This run uses the ASAP7 PDK with modified .lib files. The gates' delay, capacitance and power values were changed, so the results differ from those of the original ASAP7. The other PDK files (.lef, .gds, wire RC) are unchanged.

<file path="config.mk">
export PLATFORM = asap7
export DESIGN_NAME = magnitude_comparator_serial
export DESIGN_NICKNAME = d
export VERILOG_FILES = /design/src/rtl/magnitude_comparator_serial.sv
export SDC_FILE = /design/constraint.sdc
export NUM_CORES = 1
export LEC_CHECK = 0
export BUFFER_PORTS_ARGS = -buffer_cell BUFx2_ASAP7_75t_R
export CORE_UTILIZATION = 60
export CORNER = TC
export CTS_CLUSTER_DIAMETER = 8
export DETAILED_ROUTE_END_ITERATION = 8
export GPL_TIMING_DRIVEN = 0
export PLACE_DENSITY_LB_ADDON = 0.3
export SYNTH_ARGS = -nofsm -noshare
export SYNTH_HDL_FRONTEND = slang
export SYNTH_SLANG_ARGS = --single-unit
export TC_NLDM_LIB_FILES = /design/modified/asap7sc7p5t_AO_RVT_TT_nldm_211120.lib /design/modified/asap7sc7p5t_INVBUF_RVT_TT_nldm_220122.lib /design/modified/asap7sc7p5t_OA_RVT_TT_nldm_211120.lib /design/modified/asap7sc7p5t_SIMPLE_RVT_TT_nldm_211120.lib /design/modified/asap7sc7p5t_SEQ_RVT_TT_nldm_220123.lib
</file>
<file path="constraint.sdc">
# times in ps, capacitances in fF
create_clock -name clk -period 730 [get_ports clk]
set_input_delay 109.5 -clock clk [delete_from_list [all_inputs] [get_ports clk]]
set_output_delay 109.5 -clock clk [all_outputs]
set_load 5 [all_outputs]
</file>
<file path="src/rtl/magnitude_comparator_serial.sv">
// Serial magnitude comparator: compares WIDTH-bit operands SLICE bits per clock,
// MSB slice first, stopping at the first unequal slice; cascade inputs resolve ties.
module magnitude_comparator_serial #(
   parameter int WIDTH = 16,
   parameter int SLICE = 4
) (
   input  logic             clk,
   input  logic             reset,
   input  logic             start,
   input  logic             signed_mode,
   input  logic [WIDTH-1:0] a,
   input  logic [WIDTH-1:0] b,
   input  logic             igt,
   input  logic             ilt,
   input  logic             ieq,
   output logic             busy,
   output logic             done,
   output logic             ogt,
   output logic             olt,
   output logic             oeq
);
   localparam int NSLICES = WIDTH / SLICE;
   localparam int IDXW    = (NSLICES > 1) ? $clog2(NSLICES) : 1;

   typedef enum logic {IDLE, COMPARE} state_t;

   state_t            state, state_n;
   logic [WIDTH-1:0]  a_q, a_n, b_q, b_n;
   logic [2:0]        casc_q, casc_n;
   logic [IDXW-1:0]   idx_q, idx_n;
   logic [2:0]        res_q, res_n;
   logic              done_n;
   logic [SLICE-1:0]  sa, sb;
   logic [WIDTH-1:0]  msb_mask;

   // Flipping the sign bit turns two's-complement order into plain unsigned order.
   assign msb_mask = WIDTH'(signed_mode) << (WIDTH - 1);
   assign sa       = a_q[idx_q*SLICE +: SLICE];
   assign sb       = b_q[idx_q*SLICE +: SLICE];

   // {gt,lt,eq} cascade behaviour of the 4-bit part on full equality.
   function automatic logic [2:0] resolve(input logic [2:0] c);
      if (c[0])
         return 3'b001;
      case (c[2:1])
         2'b10:   return 3'b100;
         2'b01:   return 3'b010;
         2'b11:   return 3'b000;
         default: return 3'b110;
      endcase
   endfunction

   always_ff @(posedge clk) begin
      if (reset) begin
         state  <= IDLE;
         a_q    <= '0;
         b_q    <= '0;
         casc_q <= '0;
         idx_q  <= '0;
         res_q  <= '0;
         done   <= 1'b0;
      end else begin
         state  <= state_n;
         a_q    <= a_n;
         b_q    <= b_n;
         casc_q <= casc_n;
         idx_q  <= idx_n;
         res_q  <= res_n;
         done   <= done_n;
      end
   end

   always_comb begin
      state_n = state;
      a_n     = a_q;
      b_n     = b_q;
      casc_n  = casc_q;
      idx_n   = idx_q;
      res_n   = res_q;
      done_n  = 1'b0;
      case (state)
         IDLE: begin
            if (start) begin
               a_n     = a ^ msb_mask;
               b_n     = b ^ msb_mask;
               casc_n  = {igt, ilt, ieq};
               idx_n   = IDXW'(NSLICES - 1);
               state_n = COMPARE;
            end
         end
         COMPARE: begin
            if (sa != sb) begin
               res_n   = {sa > sb, sa < sb, 1'b0};
               done_n  = 1'b1;
               state_n = IDLE;
            end else if (idx_q == '0) begin
               res_n   = resolve(casc_q);
               done_n  = 1'b1;
               state_n = IDLE;
            end else begin
               idx_n = idx_q - 1'b1;
            end
         end
         default: state_n = IDLE;
      endcase
   end

   assign busy = (state == COMPARE);
   assign ogt  = res_q[2];
   assign olt  = res_q[1];
   assign oeq  = res_q[0];
endmodule
</file>
<file path="asap7_excerpts/config.mk">
# From asap7/config.mk (excerpt)
# The design's config.mk overrides what is set with ?=.
export DONT_USE_CELLS          = *x1p*_ASAP7* *xp*_ASAP7*
export DONT_USE_CELLS          += SDF* ICG*
export MIN_ROUTING_LAYER       ?= M2
export MIN_CLK_ROUTING_LAYER   ?= M4
export MAX_ROUTING_LAYER       ?= M7
</file>
<file path="asap7_excerpts/tech.lef">
# From asap7/lef/asap7_tech_1x_201209.lef (excerpt)
LAYER M1
  TYPE ROUTING ;
  DIRECTION VERTICAL ;
  PITCH 0.036 ;
  WIDTH 0.018 ;
END M1
LAYER M2
  TYPE ROUTING ;
  DIRECTION HORIZONTAL ;
  WIDTH 0.018 ;
  PITCH 0.045 0.036 ;
END M2
LAYER M3
  TYPE ROUTING ;
  DIRECTION VERTICAL ;
  PITCH 0.036 ;
  WIDTH 0.018 ;
END M3
LAYER M4
  TYPE ROUTING ;
  DIRECTION HORIZONTAL ;
  PITCH 0.048 ;
  WIDTH 0.024 ;
END M4
LAYER M5
  TYPE ROUTING ;
  DIRECTION VERTICAL ;
  PITCH 0.048 ;
  WIDTH 0.024 ;
END M5
LAYER M6
  TYPE ROUTING ;
  DIRECTION HORIZONTAL ;
  PITCH 0.064 ;
  WIDTH 0.032 ;
END M6
LAYER M7
  TYPE ROUTING ;
  DIRECTION VERTICAL ;
  PITCH 0.064 ;
  WIDTH 0.032 ;
  TYPE ROUTING ;
  DIRECTION VERTICAL ;
END M7
# From asap7/lef/asap7sc7p5t_28_R_1x_220121a.lef (excerpt)
SITE asap7sc7p5t
  CLASS CORE ;
  SIZE 0.054 BY 0.270 ;
END asap7sc7p5t
</file>
<file path="asap7_excerpts/setRC.tcl">
# From asap7/setRC.tcl (excerpt)
# kohm/um and fF/um, for estimates until the routed wires are extracted.
set_layer_rc -layer M2 -resistance 4.62311E-02 -capacitance 1.84542E-01
set_layer_rc -layer M3 -resistance 3.63251E-02 -capacitance 1.53955E-01
set_layer_rc -layer M4 -resistance 2.03083E-02 -capacitance 1.89434E-01
set_layer_rc -layer M5 -resistance 1.93005E-02 -capacitance 1.71593E-01
set_layer_rc -layer M6 -resistance 1.18619E-02 -capacitance 1.76146E-01
set_layer_rc -layer M7 -resistance 1.25311E-02 -capacitance 1.47030E-01
set_wire_rc -signal -resistance 3.23151E-02 -capacitance 1.73323E-01
set_wire_rc -clock -resistance 5.13971E-02 -capacitance 1.44549E-01
</file>
<file path="asap7_excerpts/modified/cells.lib">
/* modified .lib: these are not the original PDK's values */
/* An excerpt, not the whole library; the values are the modified ones that the flow read. Cells:
   for some kinds of gate, the type with the most total area after synthesis of the first run. It
   also covers part of the worst setup path after layout of the first run. Some of that path's arcs
   have their delay table, with only the index points near the path's slews and loads. The other
   tables are samples, cut to their first index points. Units and nominal conditions, the same in
   each file, are given once. Everything else is left out. */
/* /design/modified/asap7sc7p5t_AO_RVT_TT_nldm_211120.lib (modified) */
library (asap7sc7p5t_AO_RVT_TT_nldm_211120) {
  delay_model : table_lookup;
  capacitive_load_unit (1,ff);
  leakage_power_unit : "1pW";
  time_unit : "1ps";
  voltage_unit : "1V";
  input_threshold_pct_fall : 50;
  input_threshold_pct_rise : 50;
  nom_voltage : 0.7;
  output_threshold_pct_fall : 50;
  output_threshold_pct_rise : 50;
  slew_lower_threshold_pct_fall : 10;
  slew_lower_threshold_pct_rise : 10;
  slew_upper_threshold_pct_fall : 90;
  slew_upper_threshold_pct_rise : 90;
  lu_table_template (delay_template_7x7_x1) {
    variable_1 : input_net_transition;
    variable_2 : total_output_net_capacitance;
  }
  cell (AO211x2_ASAP7_75t_R) {
    area : 0.23328;
    leakage_power () {
      value : 118.292;
    }
    pin (Y) {
      direction : output;
      function : "(A1 * A2) + (B) + (C)";
      max_capacitance : 92.16;
      timing () {
        related_pin : "A1";
        timing_sense : positive_unate;
        timing_type : combinational;
        cell_rise (delay_template_7x7_x1) {
          index_1 ("5, 10");
          index_2 ("1.44, 2.88");
          values ( \
            "17.0952, 19.5549", \
            "17.9627, 20.4368" \
          );
        }
      }
    }
    pin (A1) {
      direction : input;
      capacitance : 0.759908;
      rise_capacitance : 0.747369;
      fall_capacitance : 0.759908;
    }
    pin (A2) {
      direction : input;
      capacitance : 0.716008;
      rise_capacitance : 0.709626;
      fall_capacitance : 0.716008;
    }
    pin (B) {
      direction : input;
      capacitance : 0.688913;
      rise_capacitance : 0.677406;
      fall_capacitance : 0.688913;
    }
    pin (C) {
      direction : input;
      capacitance : 0.72229;
      rise_capacitance : 0.72229;
      fall_capacitance : 0.720759;
    }
  }
}
/* /design/modified/asap7sc7p5t_INVBUF_RVT_TT_nldm_220122.lib (modified) */
library (asap7sc7p5t_INVBUF_RVT_TT_nldm_211120) {
  lu_table_template (delay_template_7x7_x1) {
    variable_1 : input_net_transition;
    variable_2 : total_output_net_capacitance;
  }
  cell (BUFx2_ASAP7_75t_R) {
    area : 0.0729;
    leakage_power () {
      value : 111.869;
    }
    pin (Y) {
      direction : output;
      function : "A";
      max_capacitance : 92.16;
      timing () {
        related_pin : "A";
        timing_sense : positive_unate;
        timing_type : combinational;
        cell_rise (delay_template_7x7_x1) {
          index_1 ("5, 10, 20");
          index_2 ("1.44, 2.88, 5.76");
          values ( \
            "11.1404, 13.3216, 17.252", \
            "12.3098, 14.4451, 18.4476", \
            "14.435, 16.5847, 20.4978" \
          );
        }
      }
    }
    pin (A) {
      direction : input;
      capacitance : 0.390024;
      rise_capacitance : 0.390024;
      fall_capacitance : 0.389988;
    }
  }
  cell (INVx1_ASAP7_75t_R) {
    area : 0.04374;
    leakage_power () {
      value : 27.6258;
    }
    pin (Y) {
      direction : output;
      function : "!A";
      max_capacitance : 46.08;
    }
    pin (A) {
      direction : input;
      capacitance : 0.471145;
      rise_capacitance : 0.471145;
      fall_capacitance : 0.470932;
    }
  }
  cell (INVx2_ASAP7_75t_R) {
    area : 0.05832;
    pin (Y) {
      direction : output;
      function : "!A";
      max_capacitance : 92.16;
      timing () {
        related_pin : "A";
        timing_sense : negative_unate;
        timing_type : combinational;
        cell_fall (delay_template_7x7_x1) {
          index_1 ("10, 20, 40");
          index_2 ("5.76, 11.52");
          values ( \
            "16.9758, 27.9442", \
            "21.1848, 32.092", \
            "28.3509, 40.6728" \
          );
        }
      }
    }
    pin (A) {
      direction : input;
      capacitance : 0.906536;
      rise_capacitance : 0.906536;
      fall_capacitance : 0.905624;
    }
  }
}
/* /design/modified/asap7sc7p5t_OA_RVT_TT_nldm_211120.lib (modified) */
library (asap7sc7p5t_OA_RVT_TT_nldm_211120) {
  lu_table_template (delay_template_7x7_x1) {
    variable_1 : input_net_transition;
    variable_2 : total_output_net_capacitance;
  }
  power_lut_template (power_template_7x7_x1) {
    variable_1 : input_transition_time;
    variable_2 : total_output_net_capacitance;
  }
  cell (OA211x2_ASAP7_75t_R) {
    area : 0.11664;
    leakage_power () {
      value : 95.0676;
    }
    pin (Y) {
      direction : output;
      function : "(A1 * B * C) + (A2 * B * C)";
      max_capacitance : 92.16;
      timing () {
        related_pin : "A1";
        timing_sense : positive_unate;
        timing_type : combinational;
        cell_fall (delay_template_7x7_x1) {
          index_1 ("10, 20, 40");
          index_2 ("1.44, 2.88");
          values ( \
            "36.8521, 41.2559", \
            "39.4759, 43.9029", \
            "45.0396, 49.4091" \
          );
        }
      }
      internal_power () {
        related_pin : "C";
        when : "(!A1 * A2 * B)";
        rise_power (power_template_7x7_x1) {
          index_1 ("5, 10");
          index_2 ("1.44, 2.88, 5.76");
          values ( \
            "0.135014, 0.139449, 0.145115", \
            "0.1336, 0.138134, 0.14419" \
          );
        }
      }
    }
    pin (A1) {
      direction : input;
      capacitance : 0.385593;
      rise_capacitance : 0.381667;
      fall_capacitance : 0.385593;
    }
    pin (A2) {
      direction : input;
      capacitance : 0.408357;
      rise_capacitance : 0.408154;
      fall_capacitance : 0.408357;
    }
    pin (B) {
      direction : input;
      capacitance : 0.311111;
      rise_capacitance : 0.311111;
      fall_capacitance : 0.306164;
    }
    pin (C) {
      direction : input;
      capacitance : 0.319519;
      rise_capacitance : 0.319519;
      fall_capacitance : 0.312726;
    }
  }
}
/* /design/modified/asap7sc7p5t_SIMPLE_RVT_TT_nldm_211120.lib (modified) */
library (asap7sc7p5t_SIMPLE_RVT_TT_nldm_211120) {
  lu_table_template (delay_template_7x7_x1) {
    variable_1 : input_net_transition;
    variable_2 : total_output_net_capacitance;
  }
  power_lut_template (power_template_7x7_x1) {
    variable_1 : input_transition_time;
    variable_2 : total_output_net_capacitance;
  }
  cell (AND2x2_ASAP7_75t_R) {
    area : 0.08748;
    leakage_power () {
      value : 136.305;
    }
    pin (Y) {
      direction : output;
      function : "(A * B)";
      max_capacitance : 92.16;
      timing () {
        related_pin : "A";
        timing_sense : positive_unate;
        timing_type : combinational;
        cell_rise (delay_template_7x7_x1) {
          index_1 ("5, 10");
          index_2 ("1.44, 2.88");
          values ( \
            "18.4443, 21.8454", \
            "19.594, 22.9849" \
          );
        }
      }
    }
    pin (A) {
      direction : input;
      capacitance : 0.352828;
      rise_capacitance : 0.352828;
      fall_capacitance : 0.343175;
    }
    pin (B) {
      direction : input;
      capacitance : 0.384215;
      rise_capacitance : 0.383998;
      fall_capacitance : 0.384215;
    }
  }
  cell (MAJx2_ASAP7_75t_R) {
    area : 0.13122;
    leakage_power () {
      value : 125.85;
    }
    pin (Y) {
      direction : output;
      function : "(A * B) + (A * C) + (B * C)";
      max_capacitance : 92.16;
      timing () {
        related_pin : "A";
        timing_sense : positive_unate;
        timing_type : combinational;
        cell_rise (delay_template_7x7_x1) {
          index_1 ("5, 10, 20");
          index_2 ("1.44, 2.88");
          values ( \
            "14.8284, 17.4597", \
            "15.8378, 18.4638", \
            "18.0512, 20.667" \
          );
        }
      }
    }
    pin (A) {
      direction : input;
      capacitance : 0.573713;
      rise_capacitance : 0.573364;
      fall_capacitance : 0.573713;
    }
    pin (B) {
      direction : input;
      capacitance : 1.0826;
      rise_capacitance : 1.07402;
      fall_capacitance : 1.0826;
    }
    pin (C) {
      direction : input;
      capacitance : 0.92065;
      rise_capacitance : 0.92065;
      fall_capacitance : 0.919851;
    }
  }
  cell (NAND2x1_ASAP7_75t_R) {
    area : 0.08748;
    leakage_power () {
      value : 70.2513;
    }
    pin (Y) {
      direction : output;
      function : "(!A) + (!B)";
      max_capacitance : 46.08;
      timing () {
        related_pin : "A";
        timing_sense : negative_unate;
        timing_type : combinational;
        cell_rise (delay_template_7x7_x1) {
          index_1 ("5, 10, 20");
          index_2 ("0.72, 1.44");
          values ( \
            "11.1035, 14.2752", \
            "12.939, 16.2148", \
            "16.8532, 20.0673" \
          );
        }
      }
      internal_power () {
        related_pin : "B";
        rise_power (power_template_7x7_x1) {
          index_1 ("5, 10");
          index_2 ("0.72, 1.44, 2.88");
          values ( \
            "0.162872, 0.169351, 0.174598", \
            "0.156464, 0.16154, 0.167412" \
          );
        }
      }
    }
    pin (A) {
      direction : input;
      capacitance : 0.831754;
      rise_capacitance : 0.831754;
      fall_capacitance : 0.801336;
    }
    pin (B) {
      direction : input;
      capacitance : 0.831878;
      rise_capacitance : 0.830628;
      fall_capacitance : 0.831878;
    }
  }
  cell (NOR2x2_ASAP7_75t_R) {
    area : 0.1458;
    leakage_power () {
      value : 124.736;
    }
    pin (Y) {
      direction : output;
      function : "(!A * !B)";
      max_capacitance : 92.16;
      timing () {
        related_pin : "A";
        timing_sense : negative_unate;
        timing_type : combinational;
        cell_rise (delay_template_7x7_x1) {
          index_1 ("20, 40");
          index_2 ("1.44, 2.88, 5.76");
          values ( \
            "12.7769, 15.8964, 21.4248", \
            "15.8231, 19.5679, 26.1078" \
          );
        }
      }
    }
    pin (A) {
      direction : input;
      capacitance : 1.23571;
      rise_capacitance : 1.19209;
      fall_capacitance : 1.23571;
    }
    pin (B) {
      direction : input;
      capacitance : 1.31253;
      rise_capacitance : 1.31253;
      fall_capacitance : 1.30785;
    }
  }
  cell (OR4x1_ASAP7_75t_R) {
    area : 0.10206;
    pin (Y) {
      direction : output;
      function : "(A) + (B) + (C) + (D)";
      max_capacitance : 46.08;
      timing () {
        related_pin : "A";
        timing_sense : positive_unate;
        timing_type : combinational;
        cell_fall (delay_template_7x7_x1) {
          index_1 ("10, 20");
          index_2 ("2.88, 5.76, 11.52");
          values ( \
            "37.1732, 46.6624, 63.6203", \
            "39.1624, 48.662, 65.6432" \
          );
        }
      }
    }
    pin (A) {
      direction : input;
      capacitance : 0.453093;
      rise_capacitance : 0.453093;
      fall_capacitance : 0.450298;
    }
    pin (B) {
      direction : input;
      capacitance : 0.41941;
      rise_capacitance : 0.411216;
      fall_capacitance : 0.41941;
    }
    pin (C) {
      direction : input;
      capacitance : 0.416311;
      rise_capacitance : 0.408142;
      fall_capacitance : 0.416311;
    }
    pin (D) {
      direction : input;
      capacitance : 0.431096;
      rise_capacitance : 0.421642;
      fall_capacitance : 0.431096;
    }
  }
  cell (OR5x1_ASAP7_75t_R) {
    area : 0.11664;
    leakage_power () {
      value : 35.3382;
    }
    pin (Y) {
      direction : output;
      function : "(A) + (B) + (C) + (D) + (E)";
      max_capacitance : 46.08;
    }
    pin (A) {
      direction : input;
      capacitance : 0.392662;
      rise_capacitance : 0.392662;
      fall_capacitance : 0.391626;
    }
    pin (B) {
      direction : input;
      capacitance : 0.356947;
      rise_capacitance : 0.348199;
      fall_capacitance : 0.356947;
    }
    pin (C) {
      direction : input;
      capacitance : 0.355685;
      rise_capacitance : 0.346685;
      fall_capacitance : 0.355685;
    }
    pin (D) {
      direction : input;
      capacitance : 0.356163;
      rise_capacitance : 0.347351;
      fall_capacitance : 0.356163;
    }
    pin (E) {
      direction : input;
      capacitance : 0.384517;
      rise_capacitance : 0.375067;
      fall_capacitance : 0.384517;
    }
  }
  cell (XOR2x2_ASAP7_75t_R) {
    area : 0.16038;
    leakage_power () {
      value : 107.683;
    }
    pin (Y) {
      direction : output;
      function : "(A * !B) + (!A * B)";
      max_capacitance : 92.16;
      timing () {
        related_pin : "A";
        timing_sense : positive_unate;
        timing_type : combinational;
        when : "!B";
        cell_rise (delay_template_7x7_x1) {
          index_1 ("5, 10");
          index_2 ("1.44, 2.88, 5.76");
          values ( \
            "18.8138, 22.0046, 27.473", \
            "19.7991, 22.9876, 28.4559" \
          );
        }
      }
    }
    pin (A) {
      direction : input;
      capacitance : 0.718253;
      rise_capacitance : 0.654535;
      fall_capacitance : 0.718253;
    }
    pin (B) {
      direction : input;
      capacitance : 0.758184;
      rise_capacitance : 0.758184;
      fall_capacitance : 0.752183;
    }
  }
}
/* /design/modified/asap7sc7p5t_SEQ_RVT_TT_nldm_220123.lib (modified) */
library (asap7sc7p5t_SEQ_RVT_TT_nldm_220123) {
  lu_table_template (delay_template_7x7) {
    variable_1 : input_net_transition;
    variable_2 : total_output_net_capacitance;
  }
  power_lut_template (passive_power_template_7x1) {
    variable_1 : input_transition_time;
  }
  cell (DFFHQNx1_ASAP7_75t_R) {
    area : 0.2916;
    leakage_power () {
      value : 133.247;
    }
    pin (QN) {
      direction : output;
      function : "IQN";
      max_capacitance : 46.08;
      timing () {
        related_pin : "CLK";
        timing_sense : non_unate;
        timing_type : rising_edge;
        cell_rise (delay_template_7x7) {
          index_1 ("10, 20, 40, 80");
          index_2 ("1.44, 2.88");
          values ( \
            "48.6756, 55.8993", \
            "51.642, 58.8648", \
            "56.5587, 63.7867", \
            "63.3182, 70.5507" \
          );
        }
      }
    }
    pin (CLK) {
      direction : input;
      capacitance : 0.313326;
      rise_capacitance : 0.313148;
      fall_capacitance : 0.313326;
      internal_power () {
        when : "(!D * !QN)";
        fall_power (passive_power_template_7x1) {
          index_1 ("5, 10");
          values ( \
            "0.470546, 0.467732" \
          );
        }
      }
    }
    pin (D) {
      direction : input;
      capacitance : 0.368823;
      rise_capacitance : 0.368823;
      fall_capacitance : 0.366766;
    }
    ff (IQN,IQNN) {
      clocked_on : "CLK";
      next_state : "!D";
    }
  }
}
</file>
(results with the modified .lib)
* Word level (Yosys, flattened, before mapping)
Cells that the tools add are included. Widths: inputs -> output; s select.
Cells by class: add/sub/neg operators 1, multiply operators 0, divide/modulo/power cells 0, magnitude comparators 2, equal/unequal tests 7, shift-type cells 2, mux-type cells 19, bitwise logic cells 3, reductions and logical operators 6
Operators by type and width (count):
- $shiftx 16x5->4 | 2
- $xor 16x16->16 | 2
- $mux 3 | 4
- $mux 1 | 9
- $pmux 3 s3 | 1
- $mux 2 | 3
- $ne 2x2->1 const B | 3
- $eq 2x2->1 const B | 2
- $gt 4x4->1 | 1
- $lt 4x4->1 | 1
- $ne 4x4->1 | 1
- $pmux 2 s2 | 1
- $reduce_and 2->1 | 2
- $reduce_and 3->1 | 1
- $eq 2x1->1 const B | 1
- $logic_not 2->1 | 1
- $pmux 1 s2 | 1
- $reduce_bool 2->1 | 1
- $reduce_or 2->1 | 1
- $sub 2x1->2 const B | 1
- $not 1->1 | 1
Word-level totals: register bits after elaboration 42, bits in latches 0, bits in writable memories 0, memory bits (read-only) 0, input port bits 39, output and inout port bits 5, memories kept 0

* Longest topological paths before layout
Gate-level depths: netlist of the first run.
depth in word-level cells 7, gate-level depth with buffers 9

* Least setup slack after synthesis of the first run
No wires, ideal clock.
path kind register -> register, start register idx_q[0], end register res_q[1], library setup time 18.2 ps, arrival 265.7 ps, data required time 711.8 ps, path slack 446.1 ps, stages on the path, launching flop included 8, buffers on the path 0, period minus slack after synthesis 283.9 ps, cells stage by stage DFFHQNx1 > INVx2 > OA211x2 > OA211x2 > OR4x1 > NOR2x2 > OA21x2 > OA31x2
On the way: cells in the longest elaborated chain, start to end 4, elaborated cells between the ends (all ways) 8, those cells by class order compare (1); eq/ne (1); shift (2); mux (1); reduce/logical (3)
RTL lines:
- start: declaration | line 30 | logic [IDXW-1:0] idx_q, idx_n;
- start signal: assignment | line 67 | idx_q <= idx_n;
- parallel branches: the longest is 4 deep, another holds $lt 4x4->1
- end signal: assignment | line 68 | res_q <= res_n;
- end: declaration | line 31 | logic [2:0] res_q, res_n;
Several ways; the timed one is not identified. A chain may end at the register's enable or synchronous reset.

* Final worst setup path of the first run
Ends and elaborated chain as after synthesis.

* Cells and area after synthesis of the first run, for the excerpt's cell types
Cells by type:
- DFFHQNx1 | count 42, total area 12.247 sq um
- OA211x2 | count 48, total area 5.599 sq um
- NAND2x1 | count 46, total area 4.024 sq um
- BUFx2 | count 49, total area 3.572 sq um
- AO211x2 | count 8, total area 1.866 sq um
- AND2x2 | count 17, total area 1.487 sq um
- INVx1 | count 14, total area 0.612 sq um
- XOR2x2 | count 2, total area 0.321 sq um
- NOR2x2 | count 2, total area 0.292 sq um
- OR5x1 | count 2, total area 0.233 sq um
- OR4x1 | count 2, total area 0.204 sq um
- MAJx2 | count 1, total area 0.131 sq um
- INVx2 | count 2, total area 0.117 sq um
- other types (16) | count 25, total area 3.441 sq um
- all cells | count 260, total area 34.146 sq um

* Cell delays on the worst setup path of the routed design of the first run
Extracted parasitics: loads include the wires, and delays are computed at the effective capacitance, not at the whole load.
Start of the path: path kind register -> register, clock arrival at the launching flip-flop 31.2 ps
Arc by arc:
- DFFHQNx1 | arc CLK -> QN, edge in and out rise -> rise, wire delay to the input 0.0 ps, input slew 20.1 ps, fanout 3, output load 1.84 fF, arc delay 53.6 ps, output arrival 84.8 ps
- INVx2 | arc A -> Y, edge in and out rise -> fall, wire delay to the input 0.1 ps, input slew 25.9 ps, fanout 10, output load 6.19 fF, arc delay 23.8 ps, output arrival 108.7 ps
- OA211x2 | arc C -> Y, edge in and out fall -> fall, wire delay to the input 0.4 ps, input slew 31.2 ps, fanout 3, output load 2.39 fF, arc delay 54.9 ps, output arrival 164.0 ps
- OA211x2 | arc A1 -> Y, edge in and out fall -> fall, wire delay to the input 0.3 ps, input slew 21.2 ps, fanout 2, output load 1.10 fF, arc delay 38.7 ps, output arrival 203.0 ps
- OR4x1 | arc A -> Y, edge in and out fall -> fall, wire delay to the input 0.1 ps, input slew 15.8 ps, fanout 4, output load 3.49 fF, arc delay 40.0 ps, output arrival 243.1 ps
- NOR2x2 | arc A -> Y, edge in and out fall -> rise, wire delay to the input 0.6 ps, input slew 29.6 ps, fanout 5, output load 3.88 fF, arc delay 19.6 ps, output arrival 263.4 ps
- OA21x2 | arc B -> Y, edge in and out rise -> rise, wire delay to the input 0.4 ps, input slew 25.3 ps, fanout 1, output load 0.76 fF, arc delay 27.5 ps, output arrival 291.3 ps
- OA31x2 | arc A1 -> Y, edge in and out rise -> rise, wire delay to the input 0.1 ps, input slew 10.5 ps, fanout 1, output load 0.41 fF, arc delay 29.6 ps, output arrival 321.0 ps
End of the path: arrival 321.0 ps, data required time 753.0 ps, path slack 432.0 ps

(results with the modified .lib)
==> results.yml, run 1 <==
outcome:
  status: "finished clean"
synthesis:
  synth_seq_cells: 42
  syn_inst: 260
  ys_async_sr_fraction: 0
  yosysTopAreaCell: "DFFHQNx1"
  ys_seq_area_frac: 0.3587
  syn_area_um2: 34.15
  synth_ff_type: "DFFHQNx1"
  syn_nets: 299
  yosysTopAreaCellShare: 0.3587
  synth_cell_type_count: 29
  synth.most_common_cell: "BUFx2"
  synthTopCellsByCount: "49 x BUFx2, 48 x OA211x2, 46 x NAND2x1"
  yosysWarnings: 1
  synth.avg_cell_area_um2: 0.1313
  synth_area_leaders: "DFFHQNx1 36%, OA211x2 16%, NAND2x1 12%"
route:
  drt_first_pass_iters: 3
  ant_nets: 0
  wl_per_cell_um: 1.638
  vias: 2385
  drt-initial-drc-count: 57
  drc_errors: 0
  vias_per_cell: 6.534
  wl_um: 598
hold_path:
  min-delay-start: "res_q[0]"
  hold_end: "res_q[0]"
  whs_path_depth: 2
  hp-class: "reg -> reg"
timing:
  hold_violations: 0
  worst_slack_ps: 432.0
  fin_crit_sh: 0.4082
  final-max-slew-violation-count: 0
  clock.fmax_mhz: 3356
  timing.clock.skew_ps: 2.758
  tightest_slew_ps: 59.15
  relSlewSlack: 0.8151
  setup_violations: 0
  fin_tns_setup_ps: 0
  rsz0062_at_grt: "false"
  finalCriticalPeriod_ps: 298.0
place:
  port-buffer-count: 43
  dp_hpwl_um: 455.9
  place_ws_ps: 431.6
  placedInstanceArea_um2: 38.86
  place.gp.congestion: 0.5415
floorplanning:
  dieArea_um2: 91.07
  num_rows: 27
  ios: 44
  die_h_um: 9.543
  die-width_um: 9.543
  core_area_um2: 54.72
  start_util: 0.6240
cells_and_area:
  finalInstanceArea_um2: 39.69
  syn_to_final_growth_pct: 16.23
  n_antenna_cell: 0
  fin_util: 0.7253
  drive_gt1_frac: 0.6109
  nets: 349
run:
  drv_cap: 0
worst_setup_path:
  r2r_cells: 7
  reg2reg_to: "res_q[1]"
  worstSetupStartpointType: "flop"
  cp_max_fo: 10
  cp.required_ps: 753
  end_kind: "flop"
  criticalPathCategory: "reg -> reg"
  reg2reg_from: "idx_q[0]"
  reg2reg_slack_ps: 432
  cp.arrival_ps: 321
power_and_ir_drop:
  ir_drop_uv: 796.0
  pwr_density_cell_nw_per_um2: 3423
  leakage_nw: 22.17
global_routing:
  use_m4: 0.03904
  grt_max_degree: 14
  grt_overflow: 0
  grt_pass1_wl_um: 988
  grt_usage: 0.08755
  grtUsagem2: 0.1853
  gr-usage-m3: 0.1729
  grt_pass1_vias: 2307
  grt.busiest_layer: "M2"
clock_tree:
  h-tree-depth: 2
  cts_setup_buffers: 0
  root_buffer: "BUFx2"
  cts_tree: "done"
  clk_pin_slew_worst_paths_ps: 20
  cts_resized: 0
  cts_hold_buf: 0
  clock_sinks: 42
  clk_path_buf_depth: 2
  insertion_delay_ps: 31
  cts_made_buffers: 5
layer usage:
metal | wire, um | vias to the layer above
M5 | 22 | 0
M6 | 0 | 0
M1 | - | 967
M2 | 229 | 1261
M7 | 0 | -
M4 | 62 | 27
M3 | 283 | 130
state kept, by name (all words and copies together), names as in the netlist:
register and count:
b_q 16, casc_q 3, idx_q 2, done 1, busy 1, res_q 3
a_q 16
worst max-delay path: stages, from the launching register on:
cell	delay, ps
DFFHQNx1	54
INVx2	24
OA211x2	55
OA211x2	39
OR4x1	40
NOR2x2	20
OA21x2	28
OA31x2	30
stage by stage:
stage / hold WS (ps) / total power [W] / std cells
2_1_floorplan: 64.10 / 0.0001018 / 260
3_3_place_gp: 65.44 / 0.0001086 / 357
3_5_place_dp: 65.83 / 0.0001092 / 357
4_1_cts: 65.89 / 0.0001362 / 365
5_1_grt: 69.10 / 0.0001407 / 365
6_report: 65.93 / 0.0001359 / 365
power breakdown:
part | leakage [nW] | switching (W) | internal, W
Sequential | 5.52 | 0.00000350 | 0.0000615
Clock | 0.797 | 0.0000172 | 0.0000110
Combinational | 15.9 | 0.0000213 | 0.0000213
Total | 22.2 | 0.0000420 | 0.0000939
worst max path at each step:
stage / slack, ps / cells after the start / end / start
after CTS: 435 / 7 / res_q[1] / idx_q[0]
after floorplan: 446 / 7 / res_q[1] / idx_q[0]
after detailed placement: 432 / 7 / res_q[1] / idx_q[0]
final: 432 / 7 / res_q[1] / idx_q[0]
after global routing: 425 / 7 / res_q[1] / idx_q[0]
after global placement: 432 / 7 / res_q[1] / idx_q[0]
layout by cell type (no fill, tap or decap), drive strengths merged:
master / n
AO21: 2
AND4: 1
OR5: 2
AND2: 17
XOR2: 2
MAJ: 1
NOR2: 3
OA211: 48
OR2: 1
BUF: 102
OA31: 2
AND3: 1
AO32: 1
INV: 17
OR3: 2
OA21: 3
AOI21: 1
AOI22: 1
OR4: 2
AO211: 8
NAND2: 46
DFFHQN: 42
OA221: 1
AOI211: 5
area by class of cell:
cell class | count | area (um^2)
clock inverters | 1 | 0.07290
flip-flops and latches | 42 | 12.25
multi-input cells | 150 | 17.10
well taps | 54 | 1.575
fillers | 293 | 15.03
repair buffers | 43 | 3.135
inverters | 16 | 0.7290
plain buffers | 52 | 4.068
clock buffers | 7 | 0.7582
kinds of logic after synthesis:
family,Yosys count,share of synthesized area
adder cells (fa/ha/maj),1,0.003843
flip-flops,42,0.3587
AND/OR/NAND/NOR,75,0.1985
XOR/XNOR,2,0.009394
buffers and inverters,68,0.1405
AO/OA/AOI/OAI,72,0.2891
No activity file was read; power rests on OpenSTA's default activity.
==> run 2, diff against run 1 <==
--- a/config.mk
+++ b/config.mk
@@ -6,7 +6,7 @@
 export NUM_CORES = 1
 export LEC_CHECK = 0
 export BUFFER_PORTS_ARGS = -buffer_cell BUFx2_ASAP7_75t_R
-export CORE_UTILIZATION = 60
+export CORE_UTILIZATION = 57
 export CORNER = TC
 export CTS_CLUSTER_DIAMETER = 8
 export DETAILED_ROUTE_END_ITERATION = 8
==> constraint.sdc (replaced) <==
# times in ps, capacitances in fF
create_clock -name clk -period 305 [get_ports clk]
set_input_delay 45.75 -clock clk [delete_from_list [all_inputs] [get_ports clk]]
set_output_delay 45.75 -clock clk [all_outputs]
set_load 5 [all_outputs]
(results with the modified .lib)
==> results.yml, run 2 (synthesized netlist as in run 1, its figures left out) <==
floorplanning:
  start_util: 0.5890
  num_rows: 28
  die-width_um: 9.739
  core_area_um2: 57.97
  ios: 44
  dieArea_um2: 94.85
  die_h_um: 9.739
hold_path:
  hp-class: "in -> reg"
place:
  place.gp.congestion: 0.5302
  port-buffer-count: 43
  dp_hpwl_um: 462.5
  place_ws_ps: 4.605
worst_setup_path:
  worstSetupPathDepth: 7
  path_common_cell: "OA211x2"
  reg2reg_from: "idx_q[0]"
  worstPathCellList: "INVx2 -> OA211x2 -> OA211x2 -> OR4x1 -> NOR2x2 -> OA21x2 -> OA31x2"
  cp.arrival_ps: 321
  path_buf_inv: 1
  worstSetupStartpointType: "flop"
  reg2reg_to: "res_q[1]"
  path_delay_family: "compound AO/OA/AOI/OAI gates"
  startpoint: "idx_q[0]"
  criticalPathCategory: "reg -> reg"
  cpPeakStageDelay_ps: 54
  cp_max_fo: 10
  end_kind: "flop"
  cp.required_ps: 329
  reg2reg_slack_ps: 7
  critPathSlowestCell: "DFFHQNx1"
  r2r_cells: 7
  cp-endpoint: "res_q[1]"
power_and_ir_drop:
  p_int_w: 0.0002098
  leakage_nw: 21.71
  switching_share: 0.3212
  p_switching_w: 0.00009929
  sequentialPowerShare: 0.503
  pwr_density_cell_nw_per_um2: 7846
  pwr-share-comb: 0.330
  ir_drop_uv: 1829
  p_clk_frac: 0.167
timing:
  hold_violations: 0
  clock.fmax_mhz: 3359
  finalCriticalPeriod_ps: 297.7
  final-max-slew-violation-count: 0
  worst_hold_slack_ps: 15.78
  fin_tns_setup_ps: 0
  worst_slack_ps: 7.256
  setup_violations: 0
  timing.clock.skew_ps: 3.362
  tightest_slew_ps: 57.44
  relSlewSlack: 0.8205
  fin_crit_sh: 0.9762
  rsz0062_at_grt: "false"
cells_and_area:
  seq_area_um2: 12.25
  multiInputGateArea_um2: 17.10
  reg_top3: "a_q: 16 flops, b_q: 16 flops"
  final_common_cell: "BUFx2"
  n_fill_cell: 316
  syn_to_final_growth_pct: 15.37
  most-common-layout-cells: "97 x BUFx2, 48 x OA211x2, 46 x NAND2x1"
  n_antenna_cell: 0
  drive_gt1_frac: 0.6097
  nets: 349
clock_tree:
  clk_pin_slew_worst_paths_ps: 21
  insertion_delay_ps: 31
  cts_resized: 0
  cts_tree: "done"
  h-tree-depth: 2
  clock_sinks: 42
  cts_hold_buf: 0
  cts_made_buffers: 5
  cts_setup_buffers: 0
  root_buffer: "BUFx2"
  clk_path_buf_depth: 2
route:
  vias: 2381
  drt-initial-drc-count: 29
  drc_errors: 0
  ant_nets: 0
  drt_first_pass_iters: 4
  wl_um: 603
  vias_per_cell: 6.505
  wl_per_cell_um: 1.648
run:
  drv_cap: 0
global_routing:
  grt_pass1_wl_um: 1011
  grt_max_degree: 13
  grt_overflow: 0
  grt_pass1_vias: 2349
  grt_usage: 0.08162
outcome:
  status: "finished clean"
## run 2: cell types whose count changed in the layout (fill, tap and decap cells not counted), sizes merged
cell / before / now
BUF: 102 / 100
INV: 17 / 18
## run 2: worst min path at each step
| stage | startpoint | endpoint | slack [ps] | cells after the start |
|---|---|---|---|---|
| CTS | reset | busy | 16 | 2 |
| floorplan | reset | busy | 39 | 1 |
| finish | reset | busy | 16 | 2 |
| global route | reset | busy | 15 | 2 |
| global placement | reset | busy | 52 | 2 |
| detailed placement | reset | busy | 53 | 2 |
## run 2: power by group through the flow
stage / sequential (W) / combinational (W) / clock, W
after global routing: 0.000156 / 0.000107 / 0.0000568
after detailed placement: 0.000160 / 0.000101 / 0
after CTS: 0.000156 / 0.000102 / 0.0000516
final: 0.000155 / 0.000102 / 0.0000517
after global placement: 0.000160 / 0.000100 / 0
after floorplan: 0.000159 / 0.0000848 / 0
## run 2: final cells by class
type / instances / share of cell area
multi-input cells: 150 / 0.4341
repair buffers: 43 / 0.07957
inverters: 16 / 0.01850
clock buffers: 5 / 0.009252
plain buffers: 52 / 0.1033
flip-flops and latches: 42 / 0.3109
clock inverters: 2 / 0.002961
well taps: 56 / 0.04145
## run 2: per-stage QoR
stage	cell area [um^2]	utilization	instances	power [W]
floorplan	34.15	-	260	0.0002436
global placement	38.91	0.6713	359	0.0002604
detailed placement	38.91	0.6713	359	0.0002613
CTS	39.40	0.6796	366	0.0003089
global route	39.40	0.6796	366	0.0003201
finish	39.40	0.6796	366	0.0003091
## run 2: layer usage
| layer | routed length, um | global-route usage | share of wire | vias up |
|---|---|---|---|---|
| M1 | - | - | - | 966 |
| M2 | 239 | 0.1758 | 0.40 | 1250 |
| M3 | 287 | 0.1612 | 0.48 | 128 |
| M4 | 42 | 0.02320 | 0.070 | 35 |
| M5 | 32 | 0.03694 | 0.053 | 2 |
| M6 | 0 | 0 | 0 | 0 |
| M7 | 0 | 0 | 0 | - |
==> run 3, diff against run 2 <==
--- a/config.mk
+++ b/config.mk
@@ -6,12 +6,15 @@
 export NUM_CORES = 1
 export LEC_CHECK = 0
 export BUFFER_PORTS_ARGS = -buffer_cell BUFx2_ASAP7_75t_R
+export CORE_MARGIN = 1.5
 export CORE_UTILIZATION = 57
 export CORNER = TC
 export CTS_CLUSTER_DIAMETER = 8
 export DETAILED_ROUTE_END_ITERATION = 8
 export GPL_TIMING_DRIVEN = 0
 export PLACE_DENSITY_LB_ADDON = 0.3
+export RECOVER_POWER = 100
+export SLEW_MARGIN = 20
 export SYNTH_ARGS = -nofsm -noshare
 export SYNTH_HDL_FRONTEND = slang
 export SYNTH_SLANG_ARGS = --single-unit
(results with the modified .lib)
==> results.yml, run 3 (synthesized netlist as in run 1, its figures left out) <==
clock_tree:
  clk_pin_slew_worst_paths_ps: 21
  cts_hold_buf: 0
  cts_setup_buffers: 0
  root_buffer: "BUFx2"
  clk_path_buf_depth: 2
  cts_made_buffers: 5
  cts_resized: 0
  h-tree-depth: 2
  insertion_delay_ps: 31
  clock_sinks: 42
  cts_tree: "done"
timing:
  fin_crit_sh: 0.9789
  rsz0062_at_grt: "false"
  tightest_slew_ps: 51.00
  worst_slack_ps: 6.442
  finalCriticalPeriod_ps: 298.6
  timing.clock.skew_ps: 2.368
  setup_violations: 0
  fin_tns_setup_ps: 0
  relSlewSlack: 0.8406
  final-max-slew-violation-count: 0
  hold_violations: 0
  clock.fmax_mhz: 3349
floorplanning:
  dieArea_um2: 115.3
  core_area_um2: 58.38
  num_rows: 28
  start_util: 0.5849
  die_h_um: 10.74
  ios: 44
  die-width_um: 10.74
place:
  port-buffer-count: 43
  placed_cells: 359
  place_ws_ps: 4.958
  place.gp.congestion: 0.5330
  placedInstanceArea_um2: 38.91
  dp_hpwl_um: 502.3
route:
  drt_first_pass_iters: 2
  vias: 2384
  wl_um: 639
  vias_per_cell: 6.496
  drt-initial-drc-count: 37
  drc_errors: 0
  ant_nets: 0
  wl_per_cell_um: 1.741
cells_and_area:
  syn_to_final_growth_pct: 15.59
  drive_gt1_frac: 0.6109
  n_fill_cell: 329
  n_antenna_cell: 0
  reg_top3: "a_q: 16 flops, b_q: 16 flops"
  nets: 349
  most-common-layout-cells: "97 x BUFx2, 48 x OA211x2, 46 x NAND2x1"
  final_common_cell: "BUFx2"
  finalInstanceArea_um2: 39.47
  finalNonFillerCells: 367
power_and_ir_drop:
  power_w: 0.0003118
  pwr_density_cell_nw_per_um2: 7900
  leakage_nw: 21.75
  ir_drop_uv: 1701
hold_path:
  whs_path_depth: 2
  hp-class: "in -> reg"
worst_setup_path:
  cp_max_fo: 10
  cpPeakStageDelay_ps: 55
  startpoint: "idx_q[0]"
  reg2reg_to: "res_q[1]"
  path_buf_inv: 1
  worstSetupPathDepth: 7
  criticalPathCategory: "reg -> reg"
  worstSetupStartpointType: "flop"
  reg2reg_from: "idx_q[0]"
  reg2reg_slack_ps: 6
  r2r_cells: 7
  critPathSlowestCell: "OA211x2"
  cp-endpoint: "res_q[1]"
  worstPathCellList: "INVx2 -> OA211x2 -> OA211x2 -> OR4x1 -> NOR2x2 -> OA21x2 -> OA31x2"
  end_kind: "flop"
  cp.required_ps: 327
  path_delay_family: "compound AO/OA/AOI/OAI gates"
  cp.arrival_ps: 321
  path_common_cell: "OA211x2"
outcome:
  status: "finished clean"
global_routing:
  grt_pass1_vias: 2269
  grt_max_degree: 14
  grt_overflow: 0
  grt_usage: 0.06936
  grt_pass1_wl_um: 1000
run:
  drv_cap: 0
==> run 3: changes by cell type in the layout (fill, tap and decap cells not counted) <==
cell | previous run | this run
INVx3 | 0 | 1
==> run 3: area by class of cell <==
class,instances,area (um^2),area share
well taps,56,1.633,0.04137
clock buffers,5,0.3645,0.009235
clock inverters,3,0.1895,0.004802
flip-flops and latches,42,12.25,0.3103
plain buffers,52,4.068,0.1031
multi-input cells,150,17.10,0.4333
inverters,16,0.7290,0.01847
repair buffers,43,3.135,0.07942
==> run 3: routing by layer <==
metal	routed length, um	global-route usage	part of all wire	vias up
M7	0	0	0	-
M4	39	0.02317	0.061	37
M5	41	0.03100	0.064	0
M2	252	0.1457	0.39	1285
M6	0	0	0	0
M3	306	0.1385	0.48	95
M1	-	-	-	967
==> run 3: worst register-to-register path, stage by stage (launching register included) <==
cell and delay, ps:
DFFHQNx1 54, INVx2 25, OA211x2 56, OA211x2 39, OR4x1 40, NOR2x2 19
OA21x2 27, OA31x2 30
==> run 3: stage by stage <==
stage / hold slack (ps) / utilization
after CTS: 16.20 / 0.6761
after global routing: 14.50 / 0.6761
after global placement: 52.02 / 0.6666
final: 16.24 / 0.6761
after floorplan: 39.07 / -
after detailed placement: 52.58 / 0.6666
==> run 3: worst min-delay path by stage <==
| stage | slack, ps | end | startpoint |
|---|---|---|---|
| 5_1_grt | 15 | busy | reset |
| 6_report | 16 | busy | reset |
| 3_3_place_gp | 52 | busy | reset |
| 2_1_floorplan | 39 | busy | reset |
| 4_1_cts | 16 | busy | reset |
| 3_5_place_dp | 53 | busy | reset |
==> run 3: where the power goes <==
group | internal, W | switching, W
Sequential | 0.000147 | 0.00000844
Combinational | 0.0000511 | 0.0000509
Clock | 0.0000125 | 0.0000418
